Note: the PDK is modified. The flow below ran on IHP SG13G2 with a modified .lib file, in which the cells' delays, pin capacitances and power were randomly rescaled. The results are therefore not those of the original IHP SG13G2. The other PDK files (.lef, .gds, wire RC) are unchanged.

$ cat src/rtl/adder_pkg.sv
// -----------------------------------------------------------------------------
// adder_pkg
// Shared constants and types for the adder_16 carry-lookahead adder.
//   - legal operand widths (4, 8, 16)
//   - CLA group size (4 bits)
//   - grp_pg_t : group propagate/generate pair produced by each cla4_block
//   - width_ok : elaboration-time check for a legal operand width
// -----------------------------------------------------------------------------
package adder_pkg;

  localparam int ADDER_W4  = 4;
  localparam int ADDER_W8  = 8;
  localparam int ADDER_W16 = 16;
  localparam int GRP_W     = 4;

  typedef struct packed {
    logic p;  // group propagate: carry-in passes through the whole group
    logic g;  // group generate: group produces a carry regardless of carry-in
  } grp_pg_t;

  function automatic bit width_ok(input int w);
    return (w == ADDER_W4) || (w == ADDER_W8) || (w == ADDER_W16);
  endfunction

endpackage

$ cat src/rtl/cla4_block.sv
// -----------------------------------------------------------------------------
// cla4_block
// Purely combinational 4-bit carry-lookahead slice.
// Ports:
//   a, b : 4-bit operand slices
//   c0   : carry into bit 0 of this group
//   sum  : 4-bit sum slice
//   pg   : group propagate/generate, consumed by the second-level lookahead
// Group P/G do not depend on c0, so the upper lookahead level never waits on
// a group's own sum logic.
// -----------------------------------------------------------------------------
module cla4_block
  import adder_pkg::*;
(
  input  logic [GRP_W-1:0] a,
  input  logic [GRP_W-1:0] b,
  input  logic             c0,
  output logic [GRP_W-1:0] sum,
  output grp_pg_t          pg
);

  logic [GRP_W-1:0] g;
  logic [GRP_W-1:0] p;
  logic [GRP_W-1:0] c;

  assign g = a & b;
  assign p = a ^ b;

  // Every internal carry is a flat sum of products of g/p and c0.
  assign c[0] = c0;
  assign c[1] = g[0] | (p[0] & c0);
  assign c[2] = g[1] | (p[1] & g[0]) | (p[1] & p[0] & c0);
  assign c[3] = g[2] | (p[2] & g[1]) | (p[2] & p[1] & g[0])
              | (p[2] & p[1] & p[0] & c0);

  assign sum = p ^ c;

  assign pg.p = &p;
  assign pg.g = g[3] | (p[3] & g[2]) | (p[3] & p[2] & g[1])
              | (p[3] & p[2] & p[1] & g[0]);

endmodule

$ cat src/rtl/adder_16.sv
// -----------------------------------------------------------------------------
// adder_16
// Two-level carry-lookahead adder with a registered output stage.
// {cout,out} = in1 + in2 + cin, captured one cycle after in_valid.
// Ports:
//   clk       : rising-edge clock
//   rst_n     : asynchronous active-low reset (clears out/cout/out_valid[/ovf])
//   in_valid  : operands valid this cycle
//   cin       : carry-in
//   in1, in2  : WIDTH-bit operands
//   out       : registered sum (held while in_valid=0)
//   cout      : registered carry-out of the MSB (held while in_valid=0)
//   out_valid : high for the cycle after an accepted operation
//   ovf       : registered signed overflow, present only with ADDER_OVF_EN
// Optional feature macro: ADDER_OVF_EN
// -----------------------------------------------------------------------------
module adder_16
  import adder_pkg::*;
#(
  parameter int WIDTH = 16
) (
  input  logic             clk,
  input  logic             rst_n,
  input  logic             in_valid,
  input  logic             cin,
  input  logic [WIDTH-1:0] in1,
  input  logic [WIDTH-1:0] in2,
  output logic [WIDTH-1:0] out,
  output logic             cout,
`ifdef ADDER_OVF_EN
  output logic             ovf,
`endif
  output logic             out_valid
);

  localparam int NG = WIDTH / GRP_W;

  if (!width_ok(WIDTH)) begin : g_bad_width
    $error("adder_16: WIDTH=%0d is illegal, must be 4, 8 or 16", WIDTH);
  end

  grp_pg_t          grp_pg [NG];
  logic [NG:0]      c_grp;
  logic [WIDTH-1:0] sum_d;
  logic             cout_d;

  for (genvar k = 0; k < NG; k++) begin : g_grp
    cla4_block u_cla4 (
      .a   (in1[k*GRP_W +: GRP_W]),
      .b   (in2[k*GRP_W +: GRP_W]),
      .c0  (c_grp[k]),
      .sum (sum_d[k*GRP_W +: GRP_W]),
      .pg  (grp_pg[k])
    );
  end

  // Second-level lookahead: each group carry-in is expanded into a flat
  // sum of products of group G/P terms and cin, so no carry ripples between
  // groups. c_grp[NG] is the carry-out of the MSB.
  always_comb begin
    logic acc;
    logic term;
    c_grp = '0;
    c_grp[0] = cin;
    for (int k = 1; k <= NG; k++) begin
      term = cin;
      for (int j = 0; j < k; j++) term = term & grp_pg[j].p;
      acc = term;
      for (int j = 0; j < k; j++) begin
        term = grp_pg[j].g;
        for (int m = j + 1; m < k; m++) term = term & grp_pg[m].p;
        acc = acc | term;
      end
      c_grp[k] = acc;
    end
  end

  assign cout_d = c_grp[NG];

  logic [WIDTH-1:0] out_q;
  logic             cout_q;
  logic             vld_q;

  // Output stage: the only state in the design.
  always_ff @(posedge clk or negedge rst_n) begin
    if (!rst_n) begin
      out_q  <= '0;
      cout_q <= 1'b0;
      vld_q  <= 1'b0;
    end else begin
      vld_q <= in_valid;
      if (in_valid) begin
        out_q  <= sum_d;
        cout_q <= cout_d;
      end
    end
  end

  assign out       = out_q;
  assign cout      = cout_q;
  assign out_valid = vld_q;

`ifdef ADDER_OVF_EN
  logic ovf_d;
  logic ovf_q;

  // Carry into the MSB is recovered from the MSB sum bit: p ^ sum = carry.
  assign ovf_d = (in1[WIDTH-1] ^ in2[WIDTH-1] ^ sum_d[WIDTH-1]) ^ cout_d;

  always_ff @(posedge clk or negedge rst_n) begin
    if (!rst_n) begin
      ovf_q <= 1'b0;
    end else if (in_valid) begin
      ovf_q <= ovf_d;
    end
  end

  assign ovf = ovf_q;
`endif

endmodule

$ cat config.mk
export PLATFORM = ihp-sg13g2
export DESIGN_NAME = adder_16
export DESIGN_NICKNAME = d
export VERILOG_FILES = /design/src/rtl/adder_pkg.sv /design/src/rtl/cla4_block.sv /design/src/rtl/adder_16.sv
export SDC_FILE = /design/constraint.sdc
export NUM_CORES = 1
export LEC_CHECK = 0
export BUFFER_PORTS_ARGS = -buffer_cell sg13g2_buf_1
export CAP_MARGIN = 20
export CORE_MARGIN = 25
export CORE_UTILIZATION = 54
export DETAILED_ROUTE_END_ITERATION = 10
export GPL_TIMING_DRIVEN = 1
export HOLD_SLACK_MARGIN = 0.02
export LIB_FILES = /design/modified/sg13g2_stdcell_typ_1p20V_25C.lib
export PLACE_DENSITY = 0.86
export SKIP_LAST_GASP = 1
export SYNTH_ARGS = -nofsm -noshare
export SYNTH_HDL_FRONTEND = slang
export SYNTH_HIERARCHICAL = 1
export SYNTH_SLANG_ARGS = --single-unit
$ cat constraint.sdc
create_clock -name clk -period 2.3 [get_ports clk]
set_input_delay 0.115 -clock clk [delete_from_list [all_inputs] [get_ports clk]]
set_output_delay 0.115 -clock clk [all_outputs]
set_load 0.02 [all_outputs]
$ cat ihp-sg13g2_excerpts/config.mk
# From ihp-sg13g2/config.mk (excerpt)
# A value set with ?= is a default, which the design's own settings replace.
export DONT_USE_CELLS += \
sg13g2_lgcp_1 \
sg13g2_sighold \
sg13g2_slgcp_1 \
sg13g2_dfrbp_2
export IO_PLACER_V ?= Metal2
export IO_PLACER_H ?= Metal3
export CORE_MARGIN ?= 17.5
export PLACE_DENSITY ?= 0.65
export MIN_ROUTING_LAYER    ?= Metal2
export MAX_ROUTING_LAYER    ?= Metal5
$ cat ihp-sg13g2_excerpts/tech.lef
# From ihp-sg13g2/lef/sg13g2_tech.lef (excerpt)
LAYER Metal1
  TYPE ROUTING ;
  DIRECTION HORIZONTAL ;
  PITCH 0.42 ;
  WIDTH 0.16 ;
END Metal1
LAYER Metal2
  TYPE ROUTING ;
  DIRECTION VERTICAL ;
  PITCH 0.48 ;
  WIDTH 0.20 ;
END Metal2
LAYER Metal3
  TYPE ROUTING ;
  DIRECTION HORIZONTAL ;
  PITCH 0.42 ;
  WIDTH 0.20 ;
END Metal3
LAYER Metal4
  TYPE ROUTING ;
  DIRECTION VERTICAL ;
  PITCH 0.48 ;
  WIDTH 0.20 ;
END Metal4
LAYER Metal5
  TYPE ROUTING ;
  DIRECTION HORIZONTAL ;
  PITCH 0.42 ;
  WIDTH 0.20 ;
END Metal5
# From ihp-sg13g2/lef/sg13g2_stdcell.lef (excerpt)
SITE CoreSite
  CLASS CORE ;
  SIZE 0.48 BY 3.78 ;
END CoreSite
$ cat ihp-sg13g2_excerpts/setRC.tcl
# From ihp-sg13g2/setRC.tcl (excerpt)
# Resistance in kohm and capacitance in pF, per um of wire. Final timing uses extracted values instead.
set_layer_rc -layer Metal2 -resistance 2.53519E-03 -capacitance 1.69121E-04
set_layer_rc -layer Metal3 -resistance 1.54329E-03 -capacitance 1.82832E-04
set_layer_rc -layer Metal4 -resistance 6.31424E-04 -capacitance 1.66454E-04
set_layer_rc -layer Metal5 -resistance 6.84051E-04 -capacitance 8.57431E-05
set_wire_rc -signal -resistance 2.07259E-03 -capacitance 1.73072E-04
set_wire_rc -clock -resistance 2.48603E-03 -capacitance 1.44812E-04
$ cat ihp-sg13g2_excerpts/modified/cells.lib
/* modified .lib (not the original values) */
/* An excerpt, not the whole library; the values are the modified ones that the flow read. It holds,
   for a selection of cell families, the type with the most instances after synthesis of run 1. Some
   cells of the worst setup path after layout of run 1 are included. Some of that path's arcs have
   their delay table, with only the index points near the path's slews and loads. Where several
   tables fit an arc's edges, the slowest sets its delay; tables that set no delay on this path are
   left out. The other tables are samples, cut to their first index points. Everything else is left
   out. */
/* /design/modified/sg13g2_stdcell_typ_1p20V_25C.lib (modified) */
library (sg13g2_stdcell_typ_1p20V_25C) {
  delay_model : table_lookup;
  capacitive_load_unit (1,pf);
  leakage_power_unit : "1pW";
  time_unit : "1ns";
  voltage_unit : "1V";
  nom_voltage : 1.2;
  power_lut_template (POWER_7x7ds1) {
    variable_1 : input_transition_time;
    variable_2 : total_output_net_capacitance;
  }
  lu_table_template (TIMING_DELAY_7x7ds1) {
    variable_1 : input_net_transition;
    variable_2 : total_output_net_capacitance;
  }
  power_lut_template (passive_POWER_7x1ds1) {
    variable_1 : input_transition_time;
  }
  cell (sg13g2_a21oi_1) {
    area : 9.072;
    cell_leakage_power : 54.949;
    pin (Y) {
      direction : "output";
      function : "!((A1*A2)+B1)";
      timing () {
        related_pin : "A1";
        timing_sense : negative_unate;
        timing_type : combinational;
        cell_fall (TIMING_DELAY_7x7ds1) {
          index_1 ("0.0186, 0.0966");
          index_2 ("0.001, 0.0234");
          values ( \
            "0.0584411, 0.19873", \
            "0.101576, 0.260905" \
          );
        }
      }
    }
    pin (A1) {
      direction : "input";
      capacitance : 0.00283308;
    }
    pin (A2) {
      direction : "input";
      capacitance : 0.00286652;
    }
    pin (B1) {
      direction : "input";
      capacitance : 0.00270559;
    }
  }
  cell (sg13g2_a221oi_1) {
    area : 14.5152;
    pin (Y) {
      direction : "output";
      function : "!((A1*A2)+(B1*B2)+C1)";
      timing () {
        related_pin : "B2";
        timing_sense : negative_unate;
        timing_type : combinational;
        when : "(A1 * !A2 * B1 * !C1)";
        cell_rise (TIMING_DELAY_7x7ds1) {
          index_1 ("0.0186, 0.0966");
          index_2 ("0.001, 0.0234");
          values ( \
            "0.158857, 0.454212", \
            "0.201675, 0.499633" \
          );
        }
      }
    }
    pin (A1) {
      direction : "input";
      capacitance : 0.00278856;
    }
    pin (A2) {
      direction : "input";
      capacitance : 0.00282232;
    }
    pin (B1) {
      direction : "input";
      capacitance : 0.00274906;
    }
    pin (B2) {
      direction : "input";
      capacitance : 0.00283935;
    }
    pin (C1) {
      direction : "input";
      capacitance : 0.00268455;
    }
  }
  cell (sg13g2_and4_1) {
    area : 14.5152;
    cell_leakage_power : 124.565;
    pin (X) {
      direction : "output";
      function : "(A*B*C*D)";
      timing () {
        related_pin : "A";
        timing_sense : positive_unate;
        timing_type : combinational;
        cell_rise (TIMING_DELAY_7x7ds1) {
          index_1 ("0.0186, 0.0966");
          index_2 ("0.001, 0.0234, 0.039");
          values ( \
            "0.0978534, 0.169119, 0.208307", \
            "0.12372, 0.195575, 0.234694" \
          );
        }
      }
    }
    pin (A) {
      direction : "input";
      capacitance : 0.0020617;
    }
    pin (B) {
      direction : "input";
      capacitance : 0.00217134;
    }
    pin (C) {
      direction : "input";
      capacitance : 0.00216734;
    }
    pin (D) {
      direction : "input";
      capacitance : 0.00217426;
    }
  }
  cell (sg13g2_buf_1) {
    area : 7.2576;
    pin (X) {
      direction : "output";
      function : "A";
      timing () {
        related_pin : "A";
        timing_sense : positive_unate;
        timing_type : combinational;
        cell_rise (TIMING_DELAY_7x7ds1) {
          index_1 ("0.0186, 0.0966, 0.174");
          index_2 ("0.001, 0.0234, 0.039");
          values ( \
            "0.0482099, 0.111856, 0.154124", \
            "0.0804851, 0.144751, 0.187089", \
            "0.100674, 0.165656, 0.207913" \
          );
        }
      }
    }
    pin (A) {
      direction : "input";
      capacitance : 0.00167491;
    }
  }
  cell (sg13g2_buf_8) {
    area : 23.5872;
    cell_leakage_power : 353.272;
    pin (X) {
      direction : "output";
      function : "A";
    }
    pin (A) {
      direction : "input";
      capacitance : 0.00633868;
    }
  }
  cell (sg13g2_dfrbpq_1) {
    area : 48.9888;
    cell_leakage_power : 439.044;
    pin (Q) {
      direction : "output";
      function : "IQ";
      timing () {
        related_pin : "CLK";
        timing_sense : non_unate;
        timing_type : rising_edge;
        cell_rise (TIMING_DELAY_7x7ds1) {
          index_1 ("0.0186, 0.0966");
          index_2 ("0.001, 0.0234");
          values ( \
            "0.135991, 0.192754", \
            "0.168678, 0.225941" \
          );
        }
      }
    }
    pin (CLK) {
      direction : "input";
      capacitance : 0.00229883;
      internal_power () {
        rise_power (passive_POWER_7x1ds1) {
          index_1 ("0.0186, 0.0966");
          values ( \
            "0.0174539, 0.0168436" \
          );
        }
      }
    }
    pin (D) {
      direction : "input";
      capacitance : 0.00117828;
    }
    pin (RESET_B) {
      direction : "input";
      capacitance : 0.00422193;
    }
    ff (IQ,IQN) {
      clear : "RESET_B'";
      clocked_on : "CLK";
      next_state : "D";
    }
  }
  cell (sg13g2_inv_1) {
    area : 5.4432;
    cell_leakage_power : 27.0914;
    pin (Y) {
      direction : "output";
      function : "!(A)";
      timing () {
        related_pin : "A";
        timing_sense : negative_unate;
        timing_type : combinational;
        cell_rise (TIMING_DELAY_7x7ds1) {
          index_1 ("0.0186, 0.0966, 0.174");
          index_2 ("0.001, 0.0234");
          values ( \
            "0.0300245, 0.123949", \
            "0.0581568, 0.185973", \
            "0.0722106, 0.235104" \
          );
        }
      }
    }
    pin (A) {
      direction : "input";
      capacitance : 0.00255203;
    }
  }
  cell (sg13g2_mux2_1) {
    area : 18.144;
    cell_leakage_power : 192.144;
    pin (X) {
      direction : "output";
      function : "(!S*A0)+(S*A1)";
      timing () {
        related_pin : "A1";
        timing_sense : positive_unate;
        timing_type : combinational;
        cell_fall (TIMING_DELAY_7x7ds1) {
          index_1 ("0.0186, 0.0966");
          index_2 ("0.001, 0.0234, 0.039");
          values ( \
            "0.0775948, 0.137414, 0.167428", \
            "0.10294, 0.16355, 0.193719" \
          );
        }
      }
      internal_power () {
        related_pin : "S";
        rise_power (POWER_7x7ds1) {
          index_1 ("0.0186, 0.0966");
          index_2 ("0.001, 0.0234, 0.039");
          values ( \
            "0.0109829, 0.0114434, 0.0114767", \
            "0.0108724, 0.0113095, 0.0113802" \
          );
        }
      }
    }
    pin (A0) {
      direction : "input";
      capacitance : 0.002002;
    }
    pin (A1) {
      direction : "input";
      capacitance : 0.00207692;
    }
    pin (S) {
      direction : "input";
      capacitance : 0.00363622;
    }
  }
  cell (sg13g2_nand2b_1) {
    area : 9.072;
    cell_leakage_power : 59.1643;
    pin (Y) {
      direction : "output";
      function : "!(!A_N*B)";
      timing () {
        related_pin : "A_N";
        timing_sense : positive_unate;
        timing_type : combinational;
        cell_fall (TIMING_DELAY_7x7ds1) {
          index_1 ("0.0186, 0.0966");
          index_2 ("0.001, 0.0234, 0.039");
          values ( \
            "0.0864574, 0.218987, 0.307416", \
            "0.130904, 0.264252, 0.352894" \
          );
        }
      }
    }
    pin (A_N) {
      direction : "input";
      capacitance : 0.00152468;
    }
    pin (B) {
      direction : "input";
      capacitance : 0.00205725;
    }
  }
  cell (sg13g2_nor2_1) {
    area : 7.2576;
    cell_leakage_power : 58.8757;
    pin (Y) {
      direction : "output";
      function : "!(A+B)";
    }
    pin (A) {
      direction : "input";
      capacitance : 0.00246295;
    }
    pin (B) {
      direction : "input";
      capacitance : 0.00236444;
    }
  }
  cell (sg13g2_nor3_1) {
    area : 9.072;
    pin (Y) {
      direction : "output";
      function : "!(A+B+C)";
      timing () {
        related_pin : "C";
        timing_sense : negative_unate;
        timing_type : combinational;
        cell_rise (TIMING_DELAY_7x7ds1) {
          index_1 ("0.0186, 0.0966, 0.174");
          index_2 ("0.001, 0.0234");
          values ( \
            "0.060467, 0.281493", \
            "0.0879208, 0.313852", \
            "0.106037, 0.347212" \
          );
        }
      }
    }
    pin (A) {
      direction : "input";
      capacitance : 0.00243889;
    }
    pin (B) {
      direction : "input";
      capacitance : 0.00244803;
    }
    pin (C) {
      direction : "input";
      capacitance : 0.002348;
    }
  }
  cell (sg13g2_xnor2_1) {
    area : 14.5152;
    cell_leakage_power : 103.227;
    pin (Y) {
      direction : "output";
      function : "!(A^B)";
      internal_power () {
        related_pin : "B";
        rise_power (POWER_7x7ds1) {
          index_1 ("0.0186, 0.0966, 0.174");
          index_2 ("0.001, 0.0234, 0.039");
          values ( \
            "0.0106592, 0.0106149, 0.0103731", \
            "0.0102074, 0.0104187, 0.0103673", \
            "0.0102149, 0.0104373, 0.0103637" \
          );
        }
      }
    }
    pin (A) {
      direction : "input";
      capacitance : 0.00399147;
    }
    pin (B) {
      direction : "input";
      capacitance : 0.0036127;
    }
  }
  cell (sg13g2_xor2_1) {
    area : 14.5152;
    pin (X) {
      direction : "output";
      function : "(A^B)";
      timing () {
        related_pin : "A";
        timing_sense : positive_unate;
        timing_type : combinational;
        when : "!B";
        cell_fall (TIMING_DELAY_7x7ds1) {
          index_1 ("0.0186, 0.0966, 0.174");
          index_2 ("0.001, 0.0234");
          values ( \
            "0.128856, 0.219309", \
            "0.171376, 0.26332", \
            "0.199954, 0.294445" \
          );
        }
      }
    }
    pin (A) {
      direction : "input";
      capacitance : 0.00407914;
    }
    pin (B) {
      direction : "input";
      capacitance : 0.00364628;
    }
  }
}
Results with the modified .lib:
## Word-level counts from Yosys, hierarchy flattened

Index checks and enable logic that the tools add are counted.

| cells by class | value |
|---|---|
| bitwise logic cells | 124 |
| reductions and logical operators | 4 |

Operators by type and width:

| operator | number |
|---|---|
| AND 1 bit | 66 |
| bitwise OR 1 bit | 46 |
| bitwise XOR 4 bit | 8 |
| AND 4 bit | 4 |
| AND reduction 4 bit | 4 |

| storage, ports and cells | value |
|---|---|
| word-level logic and storage cells | 131 |
| bits of input ports | 36 |
| register bits after elaboration | 18 |
| output and inout bits | 18 |

## Depth between registers and ports, before layout

Gate-level depths: netlist of run 1.

| logic depth | value |
|---|---|
| word-level depth | 13 |
| depth in mapped cells | 13 |
| mapped depth without buffers | 12 |

## Hierarchy

Netlist of run 1, hierarchy kept.

By module, submodules not included:

| module | cells each | times used | sequential area each (um^2) | area each (um^2) |
|---|---|---|---|---|
| cla4_block | 42 | 4 | 0.0 | 448.2 |
| adder_16 | 46 | 1 | 881.8 | 1284.6 |

## Worst setup path after synthesis of run 1

No wires, ideal clock.

| path | value |
|---|---|
| path type | input -> register |
| start point | input in2[1] |
| end point | register out_q[14], in the netlist out[14] |
| arrival | 1.914 ns |
| required time | 2.196 ns |
| cell stages on the path | 13 |
| slack | 0.282 ns |
| library setup time | 0.104 ns |
| buffers on the path | 1 |
| path through | buf_8 a21oi_1 nand2b_1 a221oi_1 nand2b_1 a21o_1 a21o_1 a21o_1 a21oi_1 nor3_1 a21oi_1 xor2_1 mux2_1 |

RTL lines:

| element | RTL line | RTL |
|---|---|---|
| from (decl) | adder_16.sv:27 | `input logic [WIDTH-1:0] in2,` |
| to (signal assigned) | adder_16.sv:93 | `out_q <= sum_d;` |
| to (decl) | adder_16.sv:80 | `logic [WIDTH-1:0] out_q;` |

## Use of the excerpt's cells after synthesis of run 1

Instances and area:

| library cell | number | area (um^2) |
|---|---|---|
| a21oi_1 | 37 | 335.7 |
| nor2_1 | 34 | 246.8 |
| xnor2_1 | 24 | 348.4 |
| mux2_1 | 20 | 362.9 |
| dfrbpq_1 | 18 | 881.8 |
| nand2b_1 | 12 | 108.9 |
| buf_8 | 8 | 188.7 |
| inv_1 | 8 | 43.5 |
| a221oi_1 | 4 | 58.1 |
| and4_1 | 4 | 58.1 |
| xor2_1 | 4 | 58.1 |
| nor3_1 | 4 | 36.3 |
| buf_1 | 2 | 14.5 |
| other types (6) | 35 | 335.7 |
| total | 214 | 3077.2 |

## Cell delays on the worst setup path of the routed design of run 1

Loads are pin plus wire capacitance. Wire resistance can move a delay away from a plain table lookup.

| launch | value |
|---|---|
| path type | input -> register |
| arrival at the input port | 0.1150 ns |

Arc by arc:

| library cell | timing arc | edges | wire delay to the input (ns) | input slew (ns) | load (pF) | cell delay (ns) |
|---|---|---|---|---|---|---|
| buf_1 | A -> X | rise -> rise | 0.0000 | 0.0001 | 0.0201 | 0.0946 |
| a21oi_1 | A1 -> Y | rise -> fall | 0.0002 | 0.0863 | 0.0038 | 0.1151 |
| nand2b_1 | A_N -> Y | fall -> fall | 0.0000 | 0.0782 | 0.0052 | 0.1453 |
| a221oi_1 | B2 -> Y | fall -> rise | 0.0000 | 0.0738 | 0.0028 | 0.2128 |
| nand2b_1 | A_N -> Y | rise -> rise | 0.0000 | 0.1570 | 0.0042 | 0.1538 |
| a21o_1 | B1 -> X | rise -> rise | 0.0000 | 0.0547 | 0.0157 | 0.1668 |
| a21o_1 | A2 -> X | rise -> rise | 0.0002 | 0.1136 | 0.0079 | 0.2148 |
| buf_1 | A -> X | rise -> rise | 0.0001 | 0.0708 | 0.0222 | 0.1303 |
| a21oi_1 | A2 -> Y | rise -> fall | 0.0003 | 0.0952 | 0.0065 | 0.1439 |
| nor3_1 | C -> Y | fall -> rise | 0.0000 | 0.0957 | 0.0182 | 0.2606 |
| a21oi_1 | B1 -> Y | rise -> fall | 0.0002 | 0.2839 | 0.0050 | 0.1316 |
| xor2_1 | A -> X | fall -> fall | 0.0000 | 0.1188 | 0.0031 | 0.1882 |
| mux2_1 | A1 -> X | fall -> fall | 0.0000 | 0.0929 | 0.0020 | 0.1045 |

| at the end point | value |
|---|---|
| arrival | 2.1786 ns |
| required time | 2.3725 ns |
| slack | 0.1939 ns |

Results with the modified .lib:
==> results by stage, run 1 <==
Clock network:
- The clock tree buffer depth is 2.
- In this run the post-CTS setup repair buffer count came out at 0.
- TritonCTS built the clock tree.
- In this run the clock root is driven by a sg13g2_buf_4.
- The clock drives 18 sinks.
- TritonCTS created 5 clock buffers.
- After clock tree synthesis, the clock-pin slew on the worst setup and hold paths is 30 ps.
- The number of hold-repair buffers added at the cts stage is 0.
- The H-tree generated during clock tree synthesis spans 2 levels.
- For the worst-skew pair, the clock arrives at the later sink with an insertion delay of 170 ps.

Timing:
- Between clock sinks in the finished design, the worst skew comes to 0 ps.
- The transition time at the pin with the least slew margin is 359 ps.
- The worst hold-check slack is 102 ps.
- The number of max-fanout violations in the final report came to 0.
- The time the final worst path needs with I/O delays and setup is 2110 ps.
- The setup TNS after final layout is 0 ps.
- The number of hold violations in the final report was 0.
- Measured against its own limit, the worst slew margin works out to 85.7%.
- The post-route fraction of the period consumed by the critical path is 91.6%.
- The final max-slew violation count came to 0.
- Based on the critical path, the design can be clocked at up to 475 MHz.
- Setup repair after global routing left no endpoint under its margin.
- Setup violations remaining at the end of the flow were counted as 0.

Run status:
- The flow ran to the end, and the final reports show no timing, DRC or antenna violations.

Global routing:
- The number of antenna violations at the first check in global routing is 0.
- The global router's overall resource usage is 5.16%.
- Summed over all layers, the global routing overflow is 0.
- The wire length of the first global-routing pass is 9340 um.
- The pin count of the biggest net entering global routing is 9.
- The via count of the first global-routing pass is 1599.

Placement:
- The HPWL after detailed placement is 5020 um.
- In this run the tool buffered the top-level ports with 53 buffer cells.
- The number of placed cells counting well taps is 268.
- In this run the cell area measured after placement is 3340 um^2.
- Routability-driven placement finished with a final weighted congestion of 0.523.

Yosys:
- The sequential share of the synthesized area is 28.7%.
- The count of unique library cells instantiated by Yosys is 19.
- The mean area per synthesized cell is 14.4 um^2.
- Counting every net in the synthesized netlist gives 250.
- The basic-gate share of the synthesized area counting and, or, nand and nor cells is 23.9%.
- Synthesis produced a netlist whose cell count is 214.
- The synthesized design contains 18 register bits.
- The XOR/XNOR share of the synthesized area is 13.2%.
- The combined area of all synthesized cells is 3080 um^2.
- The number of warnings reported in the yosys synthesis log is 7.
- By area the synthesized netlist is led by sg13g2_dfrbpq_1 (29%), sg13g2_mux2_1 (12%), sg13g2_xnor2_1 (11%).
- The compound-cell area share of the yosys netlist is 14.4%.
- The synthesized design spends more area on one cell type than any other, namely sg13g2_dfrbpq_1.
- The main combinational cell family by area after synthesis is simple AND/OR/NAND/NOR gates.
- The share of the synthesized area in the top cell type is 28.7%.
- The share of synthesized area spent on multiplexers is 11.8%.

Setup path:
- The worst setup path is launched from a primary input.
- The data arrival time of the critical path is 2180 ps.
- The required time of the critical path is 2370 ps.
- The startpoint-to-endpoint class of the critical path is in -> reg.
- The maximum fanout along the worst path is 5.
- The category of the worst setup path capture point is a register.
- The number of cells on the worst reg-to-reg path is 3.

Hold path:
- The worst hold path cell count is 1.
- The tightest min-delay check is of the in -> reg type.

Floorplanning:
- The floorplan step set the die width to 125 um.
- The well-tap cell count is 0.
- The core box area is 5380 um^2.
- The overall die area is 15700 um^2.
- The standard-cell row count is 19.
- The vertical die dimension is 125 um.
- For this configuration, the core starts out at a cell density of 57.2%.
- In this run the count of I/O pins placed on the die edge is 54.

Cells and area:
- In the final layout, the share of cells above drive strength 1 is 2.18%.
- Fill cells in the final layout number 288.
- The area growth from synthesis to layout is 11.4%.
- The final cell area excluding filler cells is 3430 um^2.
- The final non-filler cell total is 275.
- The repair_antennas step left the layout with diodes totalling 0.
- The final layout contains 311 nets.
- The area used by sequential logic in the layout is 882 um^2.
- The multi-input combinational cells in the finished layout cover a total of 1960 um^2.

Drt:
- The count of routing violations after the opening detailed-route iteration is 37.
- Wires add up to 5960 um.
- Dividing the detail-routed wire length by the instance count gives 21.7 um.
- The remaining antenna violation count after routing is 0.
- Before antenna repair, the detailed router went through 4 iterations.
- The number of remaining DRC errors is 0.
- For this block, the via count after detailed routing is 1577.
- After detailed routing, the number of vias per cell comes to 5.73.

Pwr:
- For this design the ratio of total power to cell area is 368 nW/um^2.
- The maximum vdd drop is 4260 uV.
- In this run the static leakage power is 0.0667 uW.

Flow run:
- The max-cap violation count is 0.
sequential cells by signal, indices dropped and copies added, names as in the netlist:
name	flops
cout	1
out	16
out_valid	1
Yosys cell counts (all sizes together):
| cell type | instances |
|---|---|
| and4 | 4 |
| a21o | 4 |
| nor2 | 34 |
| a221oi | 4 |
| xnor2 | 24 |
| a21oi | 37 |
| buf | 10 |
| xor2 | 4 |
| dfrbpq | 18 |
| mux2 | 20 |
| nand3 | 12 |
| nand3b | 4 |
| nor3 | 4 |
| inv | 8 |
| nand2 | 10 |
| nor4 | 4 |
| nor2b | 1 |
| nand2b | 12 |
power by group:
group | switching [uW] | internal, uW
Clock | 57.9 | 77.0
Combinational | 152 | 152
Sequential | 17.4 | 807
Total | 227 | 1040
layout make-up:
| type | instances | area share (%) |
|---|---|---|
| Clock buffer | 5 | 2.12 |
| Clock inverter | 2 | 0.317 |
| Inverter | 8 | 1.27 |
| Timing Repair Buffer | 64 | 13.5 |
| Multi-Input combinational cell | 178 | 57.0 |
| Sequential cell | 18 | 25.7 |
metal layers:
layer	track usage (%)	wire length [um]	vias to the layer above
Metal1	-	-	875
Metal2	13.2	3260	666
Metal3	8.05	2540	36
Metal4	0	159	0
Metal5	0	0	-
per-stage QoR:
stage | power, uW | setup WS (ps) | util [%]
floorplan | 1050 | 282 | -
global placement | 1130 | 131 | 62.1
detailed placement | 1140 | 14.3 | 62.1
CTS | 1270 | 168 | 63.6
global route | 1320 | 20.9 | 63.8
finish | 1260 | 194 | 63.8
what timing repair did:
| item | CTS | global route |
|---|---|---|
| setup endpoints to repair | 0 | 2 |
| endpoints found under the hold margin | 0 | 0 |
| gates resized for setup | 0 | 1 |
layout by cell type, fill, tap and decap left out:
master            n
sg13g2_nor4_1     4
sg13g2_a21oi_1   37
sg13g2_xor2_1     4
sg13g2_a21o_1     4
sg13g2_and4_1     4
sg13g2_inv_1     10
sg13g2_nand3b_1   4
sg13g2_nand2b_1  12
sg13g2_xnor2_1   24
sg13g2_nand3_1   12
sg13g2_nor3_1     3
sg13g2_nand2_1   10
sg13g2_dfrbpq_1  18
sg13g2_nor2b_1    1
sg13g2_nor3_2     1
sg13g2_buf_4      5
sg13g2_nor2_1    34
sg13g2_a221oi_1   4
sg13g2_buf_1     64
sg13g2_mux2_1    20
worst max-delay path, cell delays in order:
cell and delay [ps]:
sg13g2_buf_1 90, sg13g2_a21oi_1 120, sg13g2_nand2b_1 150, sg13g2_a221oi_1 210, sg13g2_nand2b_1 150, sg13g2_a21o_1 170, sg13g2_a21o_1 210, sg13g2_buf_1 130
sg13g2_a21oi_1 140, sg13g2_nor3_1 260, sg13g2_a21oi_1 130, sg13g2_xor2_1 190, sg13g2_mux2_1 100
kinds of logic after synthesis:
family | after synthesis
buffers and inverters | 18
and+or+nand+nor | 85
xor gates and xnor gates | 28
muxes | 20
DFF | 18
AOI/OAI and AO/OA | 45
worst paths after layout:
| kind | end | slack, ps | start |
|---|---|---|---|
| worst max-delay path | out[10]$_DFFE_PN0P_ | 190 | in1[0] |
| worst min-delay path | out_valid$_DFF_PN0_ | 100 | in_valid |
| worst max register to register | cout$_DFFE_PN0P_ | 1730 | cout$_DFFE_PN0P_ |
| worst min register to register | out[1]$_DFFE_PN0P_ | 260 | out[1]$_DFFE_PN0P_ |
| max in group asynchronous | out[11]$_DFFE_PN0P_ | 1870 | rst_n |
| min in group asynchronous | out[3]$_DFFE_PN0P_ | 220 | rst_n |
Power figures use the tool's default switching activity.
==> inputs of run 2 (changes only) <==
- ABC_AREA: default -> 1
- CORE_UTILIZATION: 54 -> 52
Results with the modified .lib:
==> results by stage, run 2 <==
Run status:
- The flow ran to the end, and the final reports show no timing, DRC or antenna violations.

Cells and area:
- The layout overhead on the synthesized area is 18.2%.
- The number of flip-flops in the largest register was 16 (unchanged).
- The library cell used most frequently in the layout, excluding fill and tap cells, is sg13g2_buf_1.
- The share of cells above drive strength 1 is 10.7% (+8.5 points).
- The final core utilization was 64.9% (+1.2 points).
- The antenna diode count is 0 (unchanged).
- The final cell area excluding filler cells was 3120 um^2 (-9.1%).
- The area taken by multi-input logic gates is 1550 um^2 (-21%).
- The library cells used most frequently in the layout, excluding fill and tap cells, are sg13g2_buf_1 (57), sg13g2_nor2_1 (45), sg13g2_inv_1 (36), sg13g2_dfrbpq_1 (18).
- The count of filler cells inserted in the layout is 278 (-3.5%).
- The area used by sequential logic in the layout came to 882 um^2 (unchanged).
- The number of nets at the end of the flow is 308 (-0.96%).

Timing:
- The setup-violating endpoint count in the final report is 0 (unchanged).
- Setup repair after global routing left no endpoint under its margin.
- The transition time at the pin with the least slew margin is 182 ps (-177 ps).
- The highest achievable clock rate was 664 MHz (+40%).
- The tightest slew margin relative to the limit is 92.7% (+7.0 points).
- The final worst clock skew is 0 ps (unchanged).
- The number of max-fanout violations in the final report is 0 (unchanged).
- The setup TNS after final layout is 0 ps (unchanged).
- The final max-slew violation count is 0 (unchanged).
- The post-route fraction of the period consumed by the critical path was 65.5% (-26 points).
- The number of hold violations in the final report is 0 (unchanged).
- The time the final worst path needs with I/O delays and setup came to 1510 ps (-601 ps).

Global routing:
- The number of antenna violations at the first check in global routing is 0 (unchanged).
- The global router's overall resource usage is 4.76% (-0.40 points).
- The overflow left after global routing was 0 (unchanged).
- The via count of the first global-routing pass is 1370 (-14%).
- The wire length of the first global-routing pass is 7700 um (-17%).
- The pin count of the biggest net entering global routing came to 9 (unchanged).

Setup path:
- The maximum fanout along the worst path came to 3 (-2).
- The launching point of the worst reg2reg path is cout$_DFFE_PN0P_.
- The endpoint identified for the worst register-to-register timing path is cout$_DFFE_PN0P_.
- The required time of the critical path is 2370 ps (about the same).
- The critical path ends at out[15]$_DFFE_PN0P_.
- The slack of the worst reg-to-reg path is 1870 ps (+140 ps).
- The worst setup path startpoint is in2[3].
- The category of the worst setup path capture point is a register.
- By startpoint and endpoint, the worst setup path is classified as in -> reg.
- The number of cells on the worst reg-to-reg path came to 3 (unchanged).
- The data arrival time of the critical path was 1580 ps (-600 ps).
- STA classifies the critical path startpoint as a primary input.

Floorplanning:
- The starting density of the core is 55.0% (-2.3 points).
- The vertical die dimension is 121 um (-3.4%).
- The die extent in x is 121 um (-3.4%).
- The number of I/O pins is 54 (unchanged).
- The standard-cell row count is 18 (-1).
- The overall die area is 14700 um^2 (-6.7%).
- The well-tap cell count is 0 (unchanged).
- The core box area was 4800 um^2 (-11%).

Pwr:
- The maximum vdd drop is 2820 uV (-34%).
- The power density over the cells is 380 nW/um^2 (+3.2%).
- The leakage power of the design is 0.0596 uW (-11%).

Clock network:
- The number of hold-repair buffers added at the cts stage is 0 (unchanged).
- The clock tree buffer depth came to 2 (unchanged).
- The root cell of the clock tree is sg13g2_buf_4.
- The post-cts sizing count is 0 (unchanged).
- TritonCTS built the clock tree.
- The total number of H-tree levels is 2 (unchanged).
- The clock transition at the register clock pins on the worst setup and hold paths after CTS is 30 ps (about the same).
- The post-CTS setup repair buffer count was 0 (unchanged).
- The number of clock sinks seen by CTS came to 18 (unchanged).
- The clock insertion delay at the later pin of the skew report is 170 ps (about the same).
- The clock buffer count from CTS is 5 (unchanged).

Flow run:
- The max-cap violation count is 0 (unchanged).

Drt:
- The number of remaining DRC errors was 0 (unchanged).
- The remaining antenna violation count after routing is 0 (unchanged).
- The count of routing violations after the opening detailed-route iteration is 45 (+22%).
- The first-pass iteration count of the detailed router is 4 (unchanged).
- The via count came to 1292 (-18%).
- The via-per-instance ratio is 4.75 (-17%).
- The aggregate routed wire length is 4830 um (-19%).
- The average detailed-routed wire length per instance is 17.8 um (-18%).

Yosys:
- The share of the synthesized area in the top cell type is 33.4% (+4.8 points).
- The number of standard cells after synthesis is 210 (-1.9%).
- By instance count, the leading cell after synthesis is sg13g2_nor2_1.
- sg13g2_dfrbpq_1 takes more of the synthesized area than any other cell.
- The combined area of all synthesized cells was 2640 um^2 (-14%).
- The net count after synthesis is 246 (-1.6%).
- The number of warnings reported in the yosys synthesis log is 7 (unchanged).
- The sequential share of the synthesized area is 33.4% (+4.8 points).
- The count of unique library cells instantiated by Yosys is 17 (-2).
- Yosys attributes the largest share of cell area to sg13g2_dfrbpq_1 (33%), sg13g2_nor2_1 (12%), sg13g2_mux2_1 (11%).
- The most used flip-flop cell after synthesis is sg13g2_dfrbpq_1.
- The post-synthesis register bit count came to 18 (unchanged).
- By count the netlist is led by sg13g2_nor2_1 (45), sg13g2_inv_1 (34), sg13g2_dfrbpq_1 (18).
- The mean area per synthesized cell is 12.6 um^2 (-13%).

Placement:
- The port buffer count came to 53 (unchanged).
- The cell area after placement is 3030 um^2 (-9.1%).
- The HPWL after detailed placement is 4370 um (-13%).
- The final RePlAce weighted congestion is 0.526 (+0.57%).

Hold path:
- The tightest min-delay check is of the in -> async type.
[run 2: cell count changes after synthesis, sizes merged, moves of 6 or more]
cell,change
xnor2,-16
nand3,-12
nor2,+19
o21ai,+16
inv,+27
a21oi,-33
nand2b,-12
nand2,+6
buf,-8
and2,+17
nor2b,+20
[run 2: critical path, cell delays in order]
cell and delay, ps:
sg13g2_buf_1 50, sg13g2_nand2_1 50, sg13g2_inv_1 60, sg13g2_nor2_1 80, sg13g2_nand2_1 100, sg13g2_o21ai_1 130, sg13g2_inv_2 60, sg13g2_nor2b_2 100
sg13g2_nor2b_2 60, sg13g2_nor2b_2 40, sg13g2_nor2b_2 50, sg13g2_nor2b_2 40, sg13g2_inv_1 40, sg13g2_inv_1 80, sg13g2_o21ai_1 130, sg13g2_and2_1 100
sg13g2_nor2b_1 40, sg13g2_nor3_1 90, sg13g2_nor2_1 60, sg13g2_mux2_1 90
[run 2: routing by layer]
metal	global-route usage (%)	wire length, um
Metal4	0	45
Metal2	12.1	2740
Metal5	0	0
Metal3	7.46	2040
[run 2: final cells by class]
class                           instances  share of cell area (%)
Multi-Input combinational cell        155                    49.6
Clock buffer                            5                    2.33
Timing Repair Buffer                   57                    13.3
Sequential cell                        18                    28.3
Clock inverter                          2                   0.349
Inverter                               35                    6.17
[run 2: logic make-up (layout without fill, tap and decap cells)]
logic type | count (synthesis) | after routing | share of synthesized area, %
buf+inv | 37 | 99 | 7.98
mux | 16 | 16 | 11.0
compound gates | 20 | 20 | 6.88
simple gates | 111 | 111 | 36.3
xor+xnor | 8 | 8 | 4.40
flops | 18 | 18 | 33.4
[run 2: where the power goes]
part           internal [uW]  switching, uW  total (uW)
Clock                   77.1           59.2         136
Combinational            135            122         257
Sequential               778           14.3         792
Total                    990            196        1190
[run 2: worst min-delay path by stage]
stage                         from  slack [ps]                   to
6_report                     rst_n         140   out[1]$_DFFE_PN0P_
5_1_grt                      rst_n         130   out[1]$_DFFE_PN0P_
4_1_cts                      rst_n         140   out[1]$_DFFE_PN0P_
3_5_place_dp   out[14]$_DFFE_PN0P_         250  out[14]$_DFFE_PN0P_
3_3_place_gp   out[13]$_DFFE_PN0P_         250  out[13]$_DFFE_PN0P_
2_1_floorplan             in_valid         140  out_valid$_DFF_PN0_
[run 2: through the flow]
step                      power, uW  hold WS (ps)  cells  setup WS [ps]
after floorplan                 985           143    210            851
after global routing           1240           131    272            621
after CTS                      1200           135    272            816
final                          1190           138    272            794
after detailed placement       1060           253    265            647
after global placement         1050           251    265            708
==> inputs of run 3 (changes only) <==
- CORE_UTILIZATION: 52 -> 47
- PLACE_DENSITY: 0.86 -> 0.82
- clock period: 2.3 -> 1.2 ns (I/O delays scaled with it)
Results with the modified .lib:
==> results by stage, run 3 (synthesis gave the netlist of run 2 again) <==
Pwr:
- The maximum vdd drop came to 7130 uV (+150%).
- The sequential group share of total power came to 63.3% (-3.5 points).
- The switching part of the total is 17.7% (+1.2 points).
- The leakage power of the design is 0.0638 uW (+7.0%).
- The clock network power share is 11.1% (-0.4 points).
- The portion of total power attributed to combinational logic is 25.6% (+3.9 points).
- The power density over the cells came to 631 nW/um^2 (+66%).
- The switching component of the power is 425 uW (+120%).
- The internal power contribution is 1980 uW (+100%).

Clock network:
- The TritonCTS clock tree is built.
- The number of clock sinks seen by CTS was 18 (unchanged).
- The clock buffer count from CTS is 5 (unchanged).
- The clock insertion delay at the later pin of the skew report is 170 ps (about the same).
- The clock transition at the register clock pins on the worst setup and hold paths after CTS is 40 ps (about the same).
- The clock tree buffer depth is 2 (unchanged).
- CTS placed an instance of sg13g2_buf_4 at the clock tree root.
- The total number of H-tree levels is 2 (unchanged).

Timing:
- The number of max-fanout violations in the final report came to 0 (unchanged).
- Setup repair after global routing could not meet its margin everywhere.
- The setup-violating endpoint count in the final report is 8 (+8).
- The highest achievable clock rate is 758 MHz.
- The time the final worst path needs with I/O delays and setup is 1320 ps.
- The post-route fraction of the period consumed by the critical path is 110%.
- The final max-slew violation count is 0 (unchanged).
- The transition time at the pin with the least slew margin is 191 ps (+9.03 ps).
- The tightest slew margin relative to the limit is 92.4% (-0.36 points).
- The final critical-path setup slack is -119 ps (-913 ps).
- The final worst clock skew is 0 ps (unchanged).
- The number of hold violations in the final report was 0 (unchanged).

Drt:
- The remaining antenna violation count after routing is 0 (unchanged).
- The first-pass iteration count of the detailed router is 4 (unchanged).
- The count of routing violations after the opening detailed-route iteration is 57 (+27%).
- The Metal3 wire length is 2290 um (+13%).
- The average detailed-routed wire length per instance is 18.2 um (+2.6%).
- The via-per-instance ratio is 4.65 (-2.0%).
- The number of remaining DRC errors is 0 (unchanged).
- The wire length on Metal2 is 3680 um (+34%).
- The Metal4 wirelength from detailed routing was 198 um (+340%).
- The aggregate routed wire length is 6170 um (+28%).
- The via count is 1578 (+22%).

Floorplanning:
- The die extent in x is 125 um (+3.0%).
- The core box area was 5340 um^2 (+11%).
- The starting density of the core is 49.4% (-5.6 points).
- The overall die area is 15600 um^2 (+6.2%).
- The well-tap cell count is 0 (unchanged).
- The number of I/O pins is 54 (unchanged).
- The standard-cell row count is 19 (+1).
- The vertical die dimension was 125 um (+3.0%).

Cells and area:
- The share of cells above drive strength 1 was 18.9% (+8.2 points).
- The antenna diode count was 0 (unchanged).
- The final core utilization is 71.2% (+6.3 points).
- The library cells used most frequently in the layout, excluding fill and tap cells, are sg13g2_buf_1 (118), sg13g2_nor2_1 (35), sg13g2_inv_1 (27), sg13g2_dfrbpq_1 (18), sg13g2_nor2_2 (18).
- The commonest non-fill, non-tap cell in the layout is sg13g2_buf_1.
- The number of flip-flops in the largest register is 16 (unchanged).
- The final non-filler cell total is 339 (+25%).
- The layout overhead on the synthesized area is 44.2%.
- The number of nets at the end of the flow is 375 (+22%).

Run status:
- The run finished, with violations left.
- The final reports fail on setup timing.

Setup path:
- The required time of the critical path was 1280 ps (-1090 ps).
- The maximum fanout along the worst path is 2 (-1).
- The category of the worst setup path capture point is a register.
- In this run the critical register-to-register path is launched from cout$_DFFE_PN0P_.
- The type of origin of the critical path is a primary input.
- The worst setup path startpoint is in1[3].
- The data arrival time of the critical path is 1400 ps (-180 ps).
- The worst setup path is of the in -> reg kind.

Hold path:
- In this run the worst hold path is classified as in -> reg.
- In this run the most critical hold path is launched from in_valid.

Placement:
- The port buffer count came to 53 (unchanged).
- The HPWL after detailed placement was 4950 um (+13%).
- The final RePlAce weighted congestion was 0.517 (-1.6%).
- The number of placed cells counting well taps was 313 (+18%).

Global routing:
- The number of antenna violations at the first check in global routing was 0 (unchanged).
- The overflow left after global routing came to 0 (unchanged).
- The global router's overall resource usage was 5.53% (+0.77 points).
- The via count of the first global-routing pass came to 1592 (+16%).
- The pin count of the biggest net entering global routing was 9 (unchanged).
- The wire length of the first global-routing pass was 9600 um (+25%).

Flow run:
- The max-cap violation count came to 0 (unchanged).
## run 3: metrics by stage
step	setup slack (ps)	hold WS [ps]	setup TNS [ps]	area, um^2	total power [uW]
floorplan	-124	88.0	-180	2660	1890
global placement	-225	220	-1290	3410	2070
detailed placement	-316	232	-2040	3410	2090
CTS	-75.8	52.3	-278	3720	2390
global route	-268	56.7	-1570	3800	2520
finish	-119	57.0	-383	3800	2400
## run 3: area by class of cell
cell class / count / area (um^2)
Clock buffer: 5 / 72.6
Clock inverter: 2 / 10.9
Fill cell: 258 / 1540
Inverter: 35 / 216
Multi-Input combinational cell: 155 / 1630
Sequential cell: 18 / 882
Timing Repair Buffer: 124 / 998
## run 3: what timing repair did
item                                    CTS  global route
endpoints found under the setup margin    6            11
pin swaps                                15            10
resized for setup                        15            19
hold buffers                              0             0
setup buffers                            23             4
## run 3: routing by layer
layer,global-route usage (%),vias up,part of all wire [%]
Metal1,-,911,-
Metal2,15.3,633,60
Metal3,7.54,34,37
Metal4,0.207,0,3.2
Metal5,0,-,0
## run 3: path summary, 6_finish.rpt
| path | end | slack [ps] | cells after the start |
|---|---|---|---|
| max | out[15]$_DFFE_PN0P_ | -120 | 21 |
| min | out_valid$_DFF_PN0_ | 60 | 1 |
| max reg2reg | cout$_DFFE_PN0P_ | 770 | 3 |
| min reg2reg | out[12]$_DFFE_PN0P_ | 260 | 1 |
| max in group asynchronous | out[8]$_DFFE_PN0P_ | 840 | 2 |
| min in group asynchronous | out[1]$_DFFE_PN0P_ | 100 | 1 |
## run 3: worst max-delay path, stage by stage
cell            delay [ps]
sg13g2_buf_16           60
sg13g2_nand2_2          50
sg13g2_inv_2            50
sg13g2_nor2_2           70
sg13g2_nand2_2          70
sg13g2_o21ai_1         110
sg13g2_inv_2            60
sg13g2_nor2b_2         100
sg13g2_nor2b_2          60
sg13g2_nor2b_2          40
sg13g2_nor2b_2          50
sg13g2_nor2b_2          40
sg13g2_inv_2            40
sg13g2_inv_2            40
sg13g2_o21ai_1          90
sg13g2_and2_1          100
sg13g2_nor2b_2          40
sg13g2_nor2b_1          80
sg13g2_nor2b_1          60
sg13g2_nor2_1           60
sg13g2_mux2_1           70
## run 3: power by group through the flow
stage | clock network [uW] | logic, uW | registers [uW]
3_3_place_gp | 0 | 535 | 1530
6_report | 268 | 614 | 1520
2_1_floorplan | 0 | 293 | 1600
5_1_grt | 311 | 682 | 1530
4_1_cts | 275 | 588 | 1520
3_5_place_dp | 0 | 551 | 1530
